[src/rtl/axil_arbiter_mux_rd.sv]
// AXI-Lite read arbiter/mux: N upstream masters share one downstream slave port.
// One read is outstanding at a time; the grant is held from AR acceptance until the R handshake.
module axil_arbiter_mux_rd #(
   parameter int unsigned NUMBER_MASTER = 2,
   parameter int unsigned ADDR_WIDTH    = 32,
   parameter int unsigned DATA_WIDTH    = 32,
   parameter int unsigned ROUND_ROBIN   = 0
) (
   input  logic                                  aclk,
   input  logic                                  areset,
   input  logic [NUMBER_MASTER*ADDR_WIDTH-1:0]   s_axil_araddr,
   input  logic [NUMBER_MASTER*3-1:0]            s_axil_arprot,
   input  logic [NUMBER_MASTER-1:0]              s_axil_arvalid,
   output logic [NUMBER_MASTER-1:0]              s_axil_arready,
   output logic [NUMBER_MASTER*DATA_WIDTH-1:0]   s_axil_rdata,
   output logic [NUMBER_MASTER*2-1:0]            s_axil_rresp,
   output logic [NUMBER_MASTER-1:0]              s_axil_rvalid,
   input  logic [NUMBER_MASTER-1:0]              s_axil_rready,
   output logic [ADDR_WIDTH-1:0]                 m_axil_araddr,
   output logic [2:0]                            m_axil_arprot,
   output logic                                  m_axil_arvalid,
   input  logic                                  m_axil_arready,
   input  logic [DATA_WIDTH-1:0]                 m_axil_rdata,
   input  logic [1:0]                            m_axil_rresp,
   input  logic                                  m_axil_rvalid,
   output logic                                  m_axil_rready,
   output logic [$clog2(NUMBER_MASTER)-1:0]      grant_rd,
   output logic                                  busy_rd
);

   localparam int unsigned GW = $clog2(NUMBER_MASTER);

   typedef enum logic [1:0] {StIdle, StAddr, StData} state_e;

   state_e          r_state, w_state_next;
   logic [GW-1:0]   r_grant, w_grant_next;
   logic [GW-1:0]   r_last_grant, w_last_grant_next;

   logic [GW-1:0]   w_lo, w_hi, w_sel;
   logic            w_lo_found, w_hi_found;

   // Request selection: lowest requester overall, and lowest requester above the last grant (RR).
   always_comb begin
      w_lo       = '0;
      w_hi       = '0;
      w_lo_found = 1'b0;
      w_hi_found = 1'b0;
      for (int i = 0; i < NUMBER_MASTER; i++) begin
         if (s_axil_arvalid[i] && !w_lo_found) begin
            w_lo       = GW'(i);
            w_lo_found = 1'b1;
         end
         if (s_axil_arvalid[i] && !w_hi_found && (GW'(i) > r_last_grant)) begin
            w_hi       = GW'(i);
            w_hi_found = 1'b1;
         end
      end
      // Round-robin wraps to the lowest requester when none lies above the last grant.
      w_sel = (ROUND_ROBIN != 0 && w_hi_found) ? w_hi : w_lo;
   end

   // FSM next state and grant bookkeeping.
   always_comb begin
      w_state_next      = r_state;
      w_grant_next      = r_grant;
      w_last_grant_next = r_last_grant;
      unique case (r_state)
         StIdle: begin
            if (|s_axil_arvalid) begin
               w_grant_next = w_sel;
               w_state_next = StAddr;
            end
         end
         StAddr: begin
            if (m_axil_arvalid && m_axil_arready) w_state_next = StData;
         end
         StData: begin
            if (m_axil_rvalid && m_axil_rready) begin
               w_state_next      = StIdle;
               w_last_grant_next = r_grant;
            end
         end
         default: w_state_next = StIdle;
      endcase
   end

   // State registers with synchronous reset; an in-flight read is simply abandoned.
   always_ff @(posedge aclk) begin
      if (areset) begin
         r_state      <= StIdle;
         r_grant      <= '0;
         r_last_grant <= GW'(NUMBER_MASTER - 1);
      end else begin
         r_state      <= w_state_next;
         r_grant      <= w_grant_next;
         r_last_grant <= w_last_grant_next;
      end
   end

   // Handshake routing and data muxing, all steered by the registered grant.
   always_comb begin
      s_axil_arready = '0;
      s_axil_rvalid  = '0;
      s_axil_rdata   = '0;
      s_axil_rresp   = '0;
      m_axil_araddr  = '0;
      m_axil_arprot  = '0;
      m_axil_arvalid = 1'b0;
      m_axil_rready  = 1'b0;
      for (int i = 0; i < NUMBER_MASTER; i++) begin
         if (GW'(i) == r_grant) begin
            m_axil_araddr                         = s_axil_araddr[i*ADDR_WIDTH +: ADDR_WIDTH];
            m_axil_arprot                         = s_axil_arprot[i*3 +: 3];
            s_axil_rdata[i*DATA_WIDTH +: DATA_WIDTH] = m_axil_rdata;
            s_axil_rresp[i*2 +: 2]                = m_axil_rresp;
            if (r_state == StAddr) begin
               m_axil_arvalid    = s_axil_arvalid[i];
               s_axil_arready[i] = m_axil_arready;
            end
            if (r_state == StData) begin
               m_axil_rready    = s_axil_rready[i];
               s_axil_rvalid[i] = m_axil_rvalid;
            end
         end
      end
   end

   assign grant_rd = r_grant;
   assign busy_rd  = (r_state != StIdle);

endmodule

[config.mk]
export PLATFORM = ihp-sg13g2
export DESIGN_NAME = axil_arbiter_mux_rd
export DESIGN_NICKNAME = d
export VERILOG_FILES = /design/src/rtl/axil_arbiter_mux_rd.sv
export SDC_FILE = /design/constraint.sdc
export NUM_CORES = 1
export LEC_CHECK = 0
export ABC_CLOCK_PERIOD_IN_PS = 800
export BUFFER_PORTS_ARGS = -buffer_cell sg13g2_buf_2
export CAP_MARGIN = 10
export CORE_MARGIN = 18
export CORE_UTILIZATION = 26
export CTS_CLUSTER_SIZE = 8
export DETAILED_ROUTE_END_ITERATION = 8
export MAX_ROUTING_LAYER = Metal4
export PLACE_DENSITY = 0.84
export RECOVER_POWER = 50
export SYNTH_ARGS = -nofsm -noshare
export SYNTH_HDL_FRONTEND = slang
export SYNTH_SLANG_ARGS = --single-unit
[constraint.sdc]
create_clock -name aclk -period 0.8 [get_ports aclk]
set_input_delay 0.16 -clock aclk [delete_from_list [all_inputs] [get_ports aclk]]
set_output_delay 0.16 -clock aclk [all_outputs]
set_load 0.03 [all_outputs]
==> results of run 1 <==
[power groups by stage]
| stage | Combinational (mW) | Sequential (mW) | Clock, mW |
|---|---|---|---|
| floorplan | 0.801 | 0.228 | 0 |
| global placement | 1.38 | 0.229 | 0 |
| detailed placement | 1.41 | 0.230 | 0 |
| CTS | 1.83 | 0.230 | 0.198 |
| global route | 2.21 | 0.236 | 0.222 |
| finish | 2.14 | 0.234 | 0.208 |
[area by class of cell]
| class | count | area (um^2) | area share |
|---|---|---|---|
| tie cells | 3 | 21.77 | 0.003550 |
| flip-flops and latches | 3 | 150.6 | 0.02456 |
| clock inverters | 1 | 5.443 | 0.0008876 |
| inverters | 2 | 14.52 | 0.002367 |
| clock buffers | 3 | 43.55 | 0.007101 |
| multi-input cells | 124 | 1722 | 0.2808 |
| repair buffers | 270 | 4175 | 0.6808 |
[layer usage]
layer | wire length (um) | vias up | GRT usage
Metal5 | 0 | - | -
Metal4 | 1554 | 0 | 0.004044
Metal1 | - | 992 | -
Metal2 | 9252 | 1186 | 0.3583
Metal3 | 5861 | 186 | 0.1604
[worst reg2reg max path, stage by stage (launching register included)]
cell and delay, ns:
dfrbpq_2 0.26, buf_2 0.13, buf_2 0.09, inv_2 0.04, buf_1 0.07, buf_1 0.07, buf_1 0.06, buf_1 0.07
a221oi_1 0.16
[flip-flops by register name (all words and copies together) (netlist names)]
| register | flops |
|---|---|
| grant_rd | 1 |
| r_state | 2 |
[synthesized netlist by cell type (all sizes together)]
cell    instances
nor2b          36
and3            2
nand2           1
a21oi           1
buf            12
mux2           37
nand2b          2
inv             2
tiehi           1
nor2            3
nand3b          1
a21o            1
a221oi          1
dfrbpq          3
and2           37
nor3            2
[worst paths after layout]
path / start / end / slack (ns) / depth (start not counted)
setup / recovery: grant_rd / grant_rd / -0.30 / 8
hold / removal: areset / r_state[1] / 0.15 / 2
setup reg to reg: grant_rd / grant_rd / -0.30 / 8
hold reg to reg: r_state[1] / r_state[0] / 0.45 / 3
[through the flow]
| step | TNS, ns | instances |
|---|---|---|
| floorplan | -2.489 | 144 |
| global placement | -3.534 | 386 |
| detailed placement | -4.019 | 386 |
| global route | -28.36 | 406 |
| finish | -24.32 | 406 |
| CTS | -20.46 | 399 |
[what timing repair did]
action,in CTS,in global routing
setup endpoints to repair,113,114
gates resized for setup,157,58
setup buffers,9,8
gates cloned,0,0
pin swaps,6,2
[cells by family after synthesis]
kind of cell / after synthesis
flip-flops: 3
buffers and inverters: 14
AO/OA/AOI/OAI: 3
other: 1
multiplexers: 37
AND/OR/NAND/NOR: 84
==> results.tsv, run 1 <==
stage	metric	value	unit
clock_network	postCtsHoldBufs	0	
global_routing	grt_max_degree	9	
power_and_ir_drop	ir_drop	7506	uV
sta	final.setup.worst_slack	-0.2991	ns
clock_network	htree_levels	1	
synth	synth-simple-area-share	0.4267	
critical_path	worst-path-max-fanout	7	
routing	wirelength	16670	um
hold_path	hold_path_class	primary input to flip-flop	
placed_design	pre_cts_ws	-0.08636	ns
floorplanning	core	6554	um^2
power_and_ir_drop	clock_power_share	0.080	
sta	hold_slack	0.1519	ns
status	violations	setup timing	
critical_path	max_stage_delay	0.26	ns
final_layout	area_growth	241.8	%
routing	dr.pass1.iters	4	
final_layout	fin_util	0.9358	
placed_design	placed_cell_area	4291	um^2
critical_path	endpoint_kind	flip-flop	
synth	synthMuxAreaShare	0.3741	
clock_network	clkSinkCount	3	
global_routing	antenna_found_initial	0	
floorplanning	initial_core_util	0.2738	
final_layout	final_cell_area	6133	um^2
synth	synth_area	1794	um^2
power_and_ir_drop	finalPower	2.585	mW
final_layout	finalNetCount	519	
global_routing	grt_overflow	0	
synth	ys_warn_count	1	
synth	syn_area_per_cell	12.64	um^2
clock_network	cts.clk_slew.worst_paths	0.03	ns
synth	yosysTopAreaCell	mux2_1	
power_and_ir_drop	p_seq_frac	0.091	
critical_path	crit_slowest_cell	dfrbpq_2	
sta	tightest_slew	0.1636	ns
floorplanning	die_w	119.1	um
status	status	finished with violations	
sta	fmax	0.9099	GHz
sta	rsz0062_at_grt	true	
sta	setup_viol	114	
floorplanning	num_rows	21	
sta	drv_fanout	0	
critical_path	critical_path.startpoint_type	flip-flop	
global_routing	grt_pass1_vias	2077	
floorplanning	die_height	119.1	um
synth	synth_compound_area_frac	0.02326	
final_layout	final_common_cell	buf_2	
sta	fin_crit_sh	1.374	
power_and_ir_drop	comb_power_share	0.829	
synth	ys_seq_area_frac	0.08190	
sta	skew	0.004122	ns
clock_network	clockBufferDepth	2	
clock_network	cts_root_buf	buf_4	
clock_network	cts_made_buffers	3	
critical_path	required	0.80	ns
power_and_ir_drop	p_sw_frac	0.3865	
synth	yosys-top-cells-area	mux2_1 (37%), and2_1 (19%), nor2b_1 (18%)	
critical_path	path_buf_inv	7	
final_layout	fill_cells	141	
global_routing	grt_pass1_wl	18450	um
sta	finalCriticalPeriod	1.099	ns
global_routing	grt_util_all_layers	0.1729	
floorplanning	tapCellCount	0	
critical_path	crit_family	buffers and inverters	
power_and_ir_drop	p_int	1.586	mW
job	maxCapViolations	0	
synth	ys_seq_elements	3	
final_layout	n_antenna_cell	0	
clock_network	insertion_delay	0.16	ns
placed_design	hpwlAfterDp	9862	um
power_and_ir_drop	switchingPower	999.4	uW
routing	ant_nets	0	
synth	synth_top_cell_area_share	0.3741	
routing	drc	0	
placed_design	gp_congestion	0.8136	
floorplanning	ios	223	
sta	report.final.slew_viol_count	0	
synth	syn_inst	142	
clock_network	cts_tree	built	
routing	wl_per_cell	41.06	um
sta	maxSlewHeadroom	0.9348	
power_and_ir_drop	total_leakage_power	149.7	nW
critical_path	crit_type	flip-flop to flip-flop	
routing	vias	2364	
routing	avgViaCountPerCell	5.823	
final_layout	layout_common_cells	buf_2 (133), buf_8 (86), and2_2 (34)	
routing	drt_iter0_markers	288	
sta	hold_viol	0	
critical_path	crit_top_cell	buf_1	
floorplanning	die_area	14180	um^2
synth	ys_types	19	
power_and_ir_drop	power_density	421.6	nW/um^2
placed_design	port_buffers	222	
synth	synth-xor-area-share	0	
critical_path	worstPathArrival	1.10	ns
final_layout	drive_gt1_frac	0.8941	
critical_path	worstPathCellList	buf_2, buf_2, inv_2, buf_1, buf_1, buf_1, buf_1, a221oi_1	
synth	synth_comb_area_leader	simple AND/OR/NAND/NOR gates	
Note: power is estimated with default switching activity, not from simulation.
==> inputs of run 2 (changes only) <==
==> constraint.sdc (replaced) <==
create_clock -name aclk -period 0.8 [get_ports aclk]
set_input_delay 0.12 -clock aclk [delete_from_list [all_inputs] [get_ports aclk]]
set_output_delay 0.12 -clock aclk [all_outputs]
set_load 0.03 [all_outputs]
==> run 2 against run 1 <==
The run still ends with setup timing unresolved. Cell count decreased by 3.0%. Worst hold slack got worse by 0.031 ns. Total power is 5.2% lower. Clock skew fell by 0.0030 ns. Global-route usage decreased by 1.1 points. Routed wire length fell by 13%. Critical path depth shrank 3. First-iteration DRC count down 50%. Count of clock-buffer cells in the layout is the same. Via count fell by 12%.
==> results.tsv, run 2 (synthesized netlist as in run 1, its figures left out) <==
stage	metric	value	unit	change
clock_network	postCtsHoldBufs	0		unchanged
floorplanning	num_rows	21		unchanged
sta	finalCriticalPeriod	1.002	ns	-0.09698 ns
final_layout	largest-register	r_state		
global_routing	grt_pass1_wl	17200	um	-6.8%
clock_network	cts_made_buffers	3		unchanged
global_routing	grt_overflow	0		unchanged
floorplanning	die_area	14180	um^2	unchanged
clock_network	cts_tree	built		
routing	vias	2087		-12%
critical_path	regToRegStartpoint	grant_rd		
sta	maxSlewHeadroom	0.9292		-0.005538
sta	hold_viol	0		unchanged
clock_network	clkSinkCount	3		unchanged
floorplanning	die_w	119.1	um	unchanged
clock_network	cts.clk_slew.worst_paths	0.03	ns	about the same
clock_network	clockBufferDepth	2		unchanged
sta	tightest_slew	0.1775	ns	+0.01389 ns
floorplanning	die_height	119.1	um	unchanged
sta	final.setup.worst_slack	-0.2021	ns	+0.09698 ns
final_layout	finalNetCount	507		-2.3%
routing	dr.pass1.iters	4		unchanged
final_layout	final_common_cell	buf_2		
sta	fin_crit_sh	1.253		-0.1212
routing	drt_iter0_markers	143		-50%
final_layout	n_antenna_cell	0		unchanged
power_and_ir_drop	ir_drop	7840	uV	+4.5%
final_layout	fin_util	0.8984		-0.03738
critical_path	rr_worst_depth	5		-3
critical_path	rrSetupSlack	-0.12	ns	+0.18 ns
routing	dr_wl_metal3	5093	um	-13%
final_layout	largest_reg_flops	2		unchanged
floorplanning	tapCellCount	0		unchanged
placed_design	hpwlAfterDp	9737	um	-1.3%
floorplanning	ios	223		unchanged
routing	wl_metal4	941	um	-39%
sta	drv_fanout	0		unchanged
hold_path	worstHoldStart	areset		
critical_path	crit_type	flip-flop to output pin		
final_layout	layout_common_cells	buf_2 (128), buf_8 (81), and2_1 (31), buf_4 (31), mux2_2 (30)		
final_layout	area_growth	228.1	%	
floorplanning	core	6554	um^2	unchanged
critical_path	worstPathArrival	0.88	ns	-0.22 ns
critical_path	worst-path-max-fanout	7		unchanged
sta	fmax	0.9979	GHz	+9.7%
critical_path	endpoint_kind	output pin		
critical_path	required	0.68	ns	-0.12 ns
sta	skew	0.001155	ns	-0.002966 ns
clock_network	cts_root_buf	buf_4		
hold_path	hold_path_class	primary input to flip-flop		
routing	ant_nets	0		unchanged
final_layout	drive_gt1_frac	0.7970		-0.09713
power_and_ir_drop	total_leakage_power	154.8	nW	+3.4%
routing	wl_per_cell	36.68	um	-11%
critical_path	r2r-end	r_state[1]		
global_routing	grt_max_degree	9		unchanged
sta	rsz0062_at_grt	true		
power_and_ir_drop	power_density	416.4	nW/um^2	-1.2%
floorplanning	initial_core_util	0.2738		unchanged
routing	drt-metal2-wl	8418	um	-9.0%
routing	drc	0		unchanged
status	status	finished with violations		
global_routing	grt_util_all_layers	0.1620		-0.01084
routing	wirelength	14450	um	-13%
status	violations	setup timing		
placed_design	pre_cts_ws	-0.02501	ns	+0.06136 ns
placed_design	gp_congestion	0.7922		-2.6%
sta	report.final.slew_viol_count	0		unchanged
routing	avgViaCountPerCell	5.297		-9.0%
global_routing	antenna_found_initial	0		unchanged
placed_design	port_buffers	222		unchanged
clock_network	htree_levels	1		unchanged
sta	setup_viol	113		-0.88%
global_routing	grt_pass1_vias	1970		-5.2%
job	maxCapViolations	0		unchanged
clock_network	insertion_delay	0.16	ns	about the same
hold_path	holdPathEnd	r_state[1]		
hold_path	holdPathStages	2		unchanged
critical_path	critical_path.startpoint_type	flip-flop		
## run 2: cell count changes in the layout (fill, tap and decap cells not counted), sizes merged
cell,change
buf,-12
## run 2: report_power, final
group	internal, mW	switching, mW
clock network	0.140	0.0714
logic	1.15	0.861
registers	0.219	0.0130
## run 2: final cells by class
type / instances / area [um^2]
inverters: 2 / 23.59
clock inverters: 1 / 5.443
repair buffers: 258 / 4012
clock buffers: 3 / 43.55
flip-flops and latches: 3 / 152.4
multi-input cells: 124 / 1629
fillers: 176 / 665.9
tie cells: 3 / 21.77
## run 2: timing repair
item | CTS | global route
pin swaps | 4 | 7
setup endpoints to repair | 112 | 113
hold endpoints to repair | 0 | 0
gates resized for setup | 149 | 81
setup buffers | 5 | 7
## run 2: layer usage
layer	track usage	share of wire	up-vias
Metal1	-	-	966
Metal2	0.3313	0.58	1007
Metal3	0.1548	0.35	114
Metal4	0.002359	0.065	0
Metal5	-	0	-
## run 2: worst max-delay path by stage
stage / startpoint / end / slack, ns
after floorplan: grant_rd / s_axil_rdata[0] / -0.04
after CTS: grant_rd / s_axil_rdata[50] / -0.18
after detailed placement: grant_rd / m_axil_araddr[4] / -0.03
after global routing: grant_rd / s_axil_rresp[3] / -0.25
final: grant_rd / s_axil_rresp[3] / -0.20
after global placement: grant_rd / m_axil_araddr[5] / -0.01
## run 2: stage by stage
stage	power, mW	setup TNS, ns	instance area [um^2]	hold WS, ns	instances
final	2.452	-15.30	5888	0.1209	394
after global placement	1.553	-0.03895	4075	0.2588	378
after floorplan	0.9759	-1.123	1865	0.1699	144
after detailed placement	1.574	-0.1780	4075	0.2561	378
after global routing	2.541	-20.21	5888	0.1351	394
after CTS	2.119	-13.93	5215	0.09002	387
## run 2: worst max-delay path, stage by stage (launching register included)
cell,delay (ns)
dfrbpq_2,0.22
buf_8,0.12
buf_8,0.09
buf_2,0.09
and2_1,0.11
buf_8,0.09
==> inputs of run 3 (changes only) <==
--- a/config.mk
+++ b/config.mk
@@ -8,6 +8,7 @@
 export ABC_CLOCK_PERIOD_IN_PS = 800
 export BUFFER_PORTS_ARGS = -buffer_cell sg13g2_buf_2
 export CAP_MARGIN = 10
+export CORE_ASPECT_RATIO = 1.75
 export CORE_MARGIN = 18
 export CORE_UTILIZATION = 26
 export CTS_CLUSTER_SIZE = 8
@@ -15,6 +16,7 @@
 export MAX_ROUTING_LAYER = Metal4
 export PLACE_DENSITY = 0.84
 export RECOVER_POWER = 50
+export SETUP_SLACK_MARGIN = 0.15
 export SYNTH_ARGS = -nofsm -noshare
 export SYNTH_HDL_FRONTEND = slang
 export SYNTH_SLANG_ARGS = --single-unit
==> run 3 against run 2 <==
The flow still finishes with violations (setup timing). Worst setup slack worse by 0.069 ns. Clock skew is 0.00066 ns higher. Register-to-register slack got worse by 0.13 ns. Largest cell class unchanged.
==> results.tsv, run 3 (synthesized netlist as in run 1, its figures left out) <==
stage	metric	value	unit	change
sta	finalCriticalPeriod	1.071	ns	+0.06887 ns
sta	tightest_slew	0.2232	ns	+0.04577 ns
sta	final.setup.worst_slack	-0.2710	ns	-0.06887 ns
final_layout	largest-register	r_state		
final_layout	finalNetCount	512		+0.99%
sta	fin_crit_sh	1.339		+0.08609
routing	drc	0		unchanged
power_and_ir_drop	ir_drop	4710	uV	-40%
routing	wl_per_cell	51.83	um	+41%
clock_network	cts.clk_slew.worst_paths	0.03	ns	about the same
floorplanning	core	6604	um^2	+0.78%
sta	setup_viol	114		+0.88%
final_layout	area_growth	262.4	%	
global_routing	antenna_found_initial	0		unchanged
floorplanning	tapCellCount	0		unchanged
hold_path	hold_path_class	primary input to flip-flop		
global_routing	grt_max_degree	9		unchanged
sta	hold_slack	0.1145	ns	-0.006363 ns
sta	fmax	0.9337	GHz	-6.4%
clock_network	postCtsHoldBufs	0		unchanged
status	violations	setup timing		
placed_design	dpl.cell_count	374		-1.1%
hold_path	holdPathStages	2		unchanged
power_and_ir_drop	finalPower	2.832	mW	+16%
critical_path	endpoint_kind	output pin		
clock_network	cts_root_buf	buf_4		
placed_design	gp_congestion	0.7424		-6.3%
floorplanning	num_rows	28		+33%
critical_path	rr_worst_depth	5		unchanged
sta	hold_viol	0		unchanged
sta	report.final.slew_viol_count	0		unchanged
routing	drt_iter0_markers	333		+130%
critical_path	critical_path.startpoint_type	flip-flop		
placed_design	hpwlAfterDp	10330	um	+6.0%
critical_path	worst-path-max-fanout	6		-1
floorplanning	initial_core_util	0.2717		-0.002106
floorplanning	die_height	145.9	um	+23%
power_and_ir_drop	total_leakage_power	160.6	nW	+3.8%
routing	ant_nets	0		unchanged
floorplanning	die_area	14410	um^2	+1.7%
routing	dr.pass1.iters	4		unchanged
clock_network	cts_made_buffers	3		unchanged
routing	wirelength	20680	um	+43%
clock_network	cts_tree	built		
global_routing	grt_overflow	0		unchanged
final_layout	layout_common_cells	buf_8 (115), buf_2 (114), and2_2 (36)		
final_layout	final_common_cell	buf_8		
status	status	finished with violations		
placed_design	port_buffers	222		unchanged
sta	rsz0062_at_grt	true		
job	maxCapViolations	0		unchanged
routing	avgViaCountPerCell	6.609		+25%
global_routing	grt_pass1_wl	20740	um	+21%
global_routing	grt_pass1_vias	2219		+13%
critical_path	crit_type	flip-flop to output pin		
final_layout	n_antenna_cell	0		unchanged
final_layout	fill_cells	39		-78%
power_and_ir_drop	power_density	435.5	nW/um^2	+4.6%
sta	skew	0.001814	ns	+0.0006589 ns
final_layout	multi_input_area	1742	um^2	+6.9%
clock_network	htree_levels	1		unchanged
clock_network	insertion_delay	0.16	ns	about the same
floorplanning	ios	223		unchanged
final_layout	fin_cells	399		+1.3%
sta	maxSlewHeadroom	0.9110		-0.01825
final_layout	drive_gt1_frac	0.9348		+0.1379
final_layout	area.sequential	150.6	um^2	-1.2%
critical_path	worstPathArrival	0.95	ns	+0.07 ns
routing	vias	2637		+26%
critical_path	required	0.68	ns	about the same
global_routing	grt_util_all_layers	0.1950		+0.03301
final_layout	fin_util	0.9846		+0.08622
sta	drv_fanout	0		unchanged
clock_network	clkSinkCount	3		unchanged
final_layout	largest_reg_flops	2		unchanged
clock_network	clockBufferDepth	2		unchanged
floorplanning	die_w	98.80	um	-17%
==> run 3: final cells by class <==
type,count,share of cell area
multi-input cells,124,0.2679
repair buffers,263,0.6953
clock buffers,3,0.006696
clock inverters,1,0.0008371
inverters,2,0.002790
flip-flops and latches,3,0.02316
tie cells,3,0.003348
==> run 3: path summary, 6_finish.rpt <==
path | start | end | slack (ns)
max | r_state[0] | s_axil_arready[0] | -0.27
min | areset | r_state[1] | 0.11
max reg2reg | grant_rd | r_state[0] | -0.25
min reg2reg | grant_rd | grant_rd | 0.56
==> run 3: worst max-delay path: stages (launching register included) <==
cell	delay, ns
dfrbpq_1	0.28
nand3b_1	0.21
buf_1	0.13
nor2_2	0.07
buf_8	0.09
==> run 3: report_power, final <==
part	switching, mW	internal (mW)
combinational	1.01	1.37
clock	0.0854	0.141
sequential	0.0171	0.218
==> run 3: per-stage QoR <==
stage / setup slack [ns] / TNS (ns) / area (um^2)
6_report: -0.2710 / -21.72 / 6503
5_1_grt: -0.3073 / -24.41 / 6503
4_1_cts: -0.1928 / -15.21 / 6009
3_5_place_dp: -0.04533 / -1.320 / 4304
3_3_place_gp: -0.02259 / -0.4462 / 4304
2_1_floorplan: 0.02530 / 0 / 2161
==> run 3: metal layers <==
| metal | vias up | wire [um] | global-route usage | share of wire |
|---|---|---|---|---|
| Metal1 | 976 | - | - | - |
| Metal2 | 1320 | 10520 | 0.4075 | 0.51 |
| Metal3 | 341 | 6713 | 0.1683 | 0.32 |
| Metal4 | 0 | 3446 | 0.01650 | 0.17 |
| Metal5 | - | 0 | - | 0 |
==> run 3: timing repair <==
item | CTS | global route
setup endpoints to repair | 114 | 114
setup buffers | 13 | 8
pin swaps | 4 | 2
gates resized for setup | 210 | 49
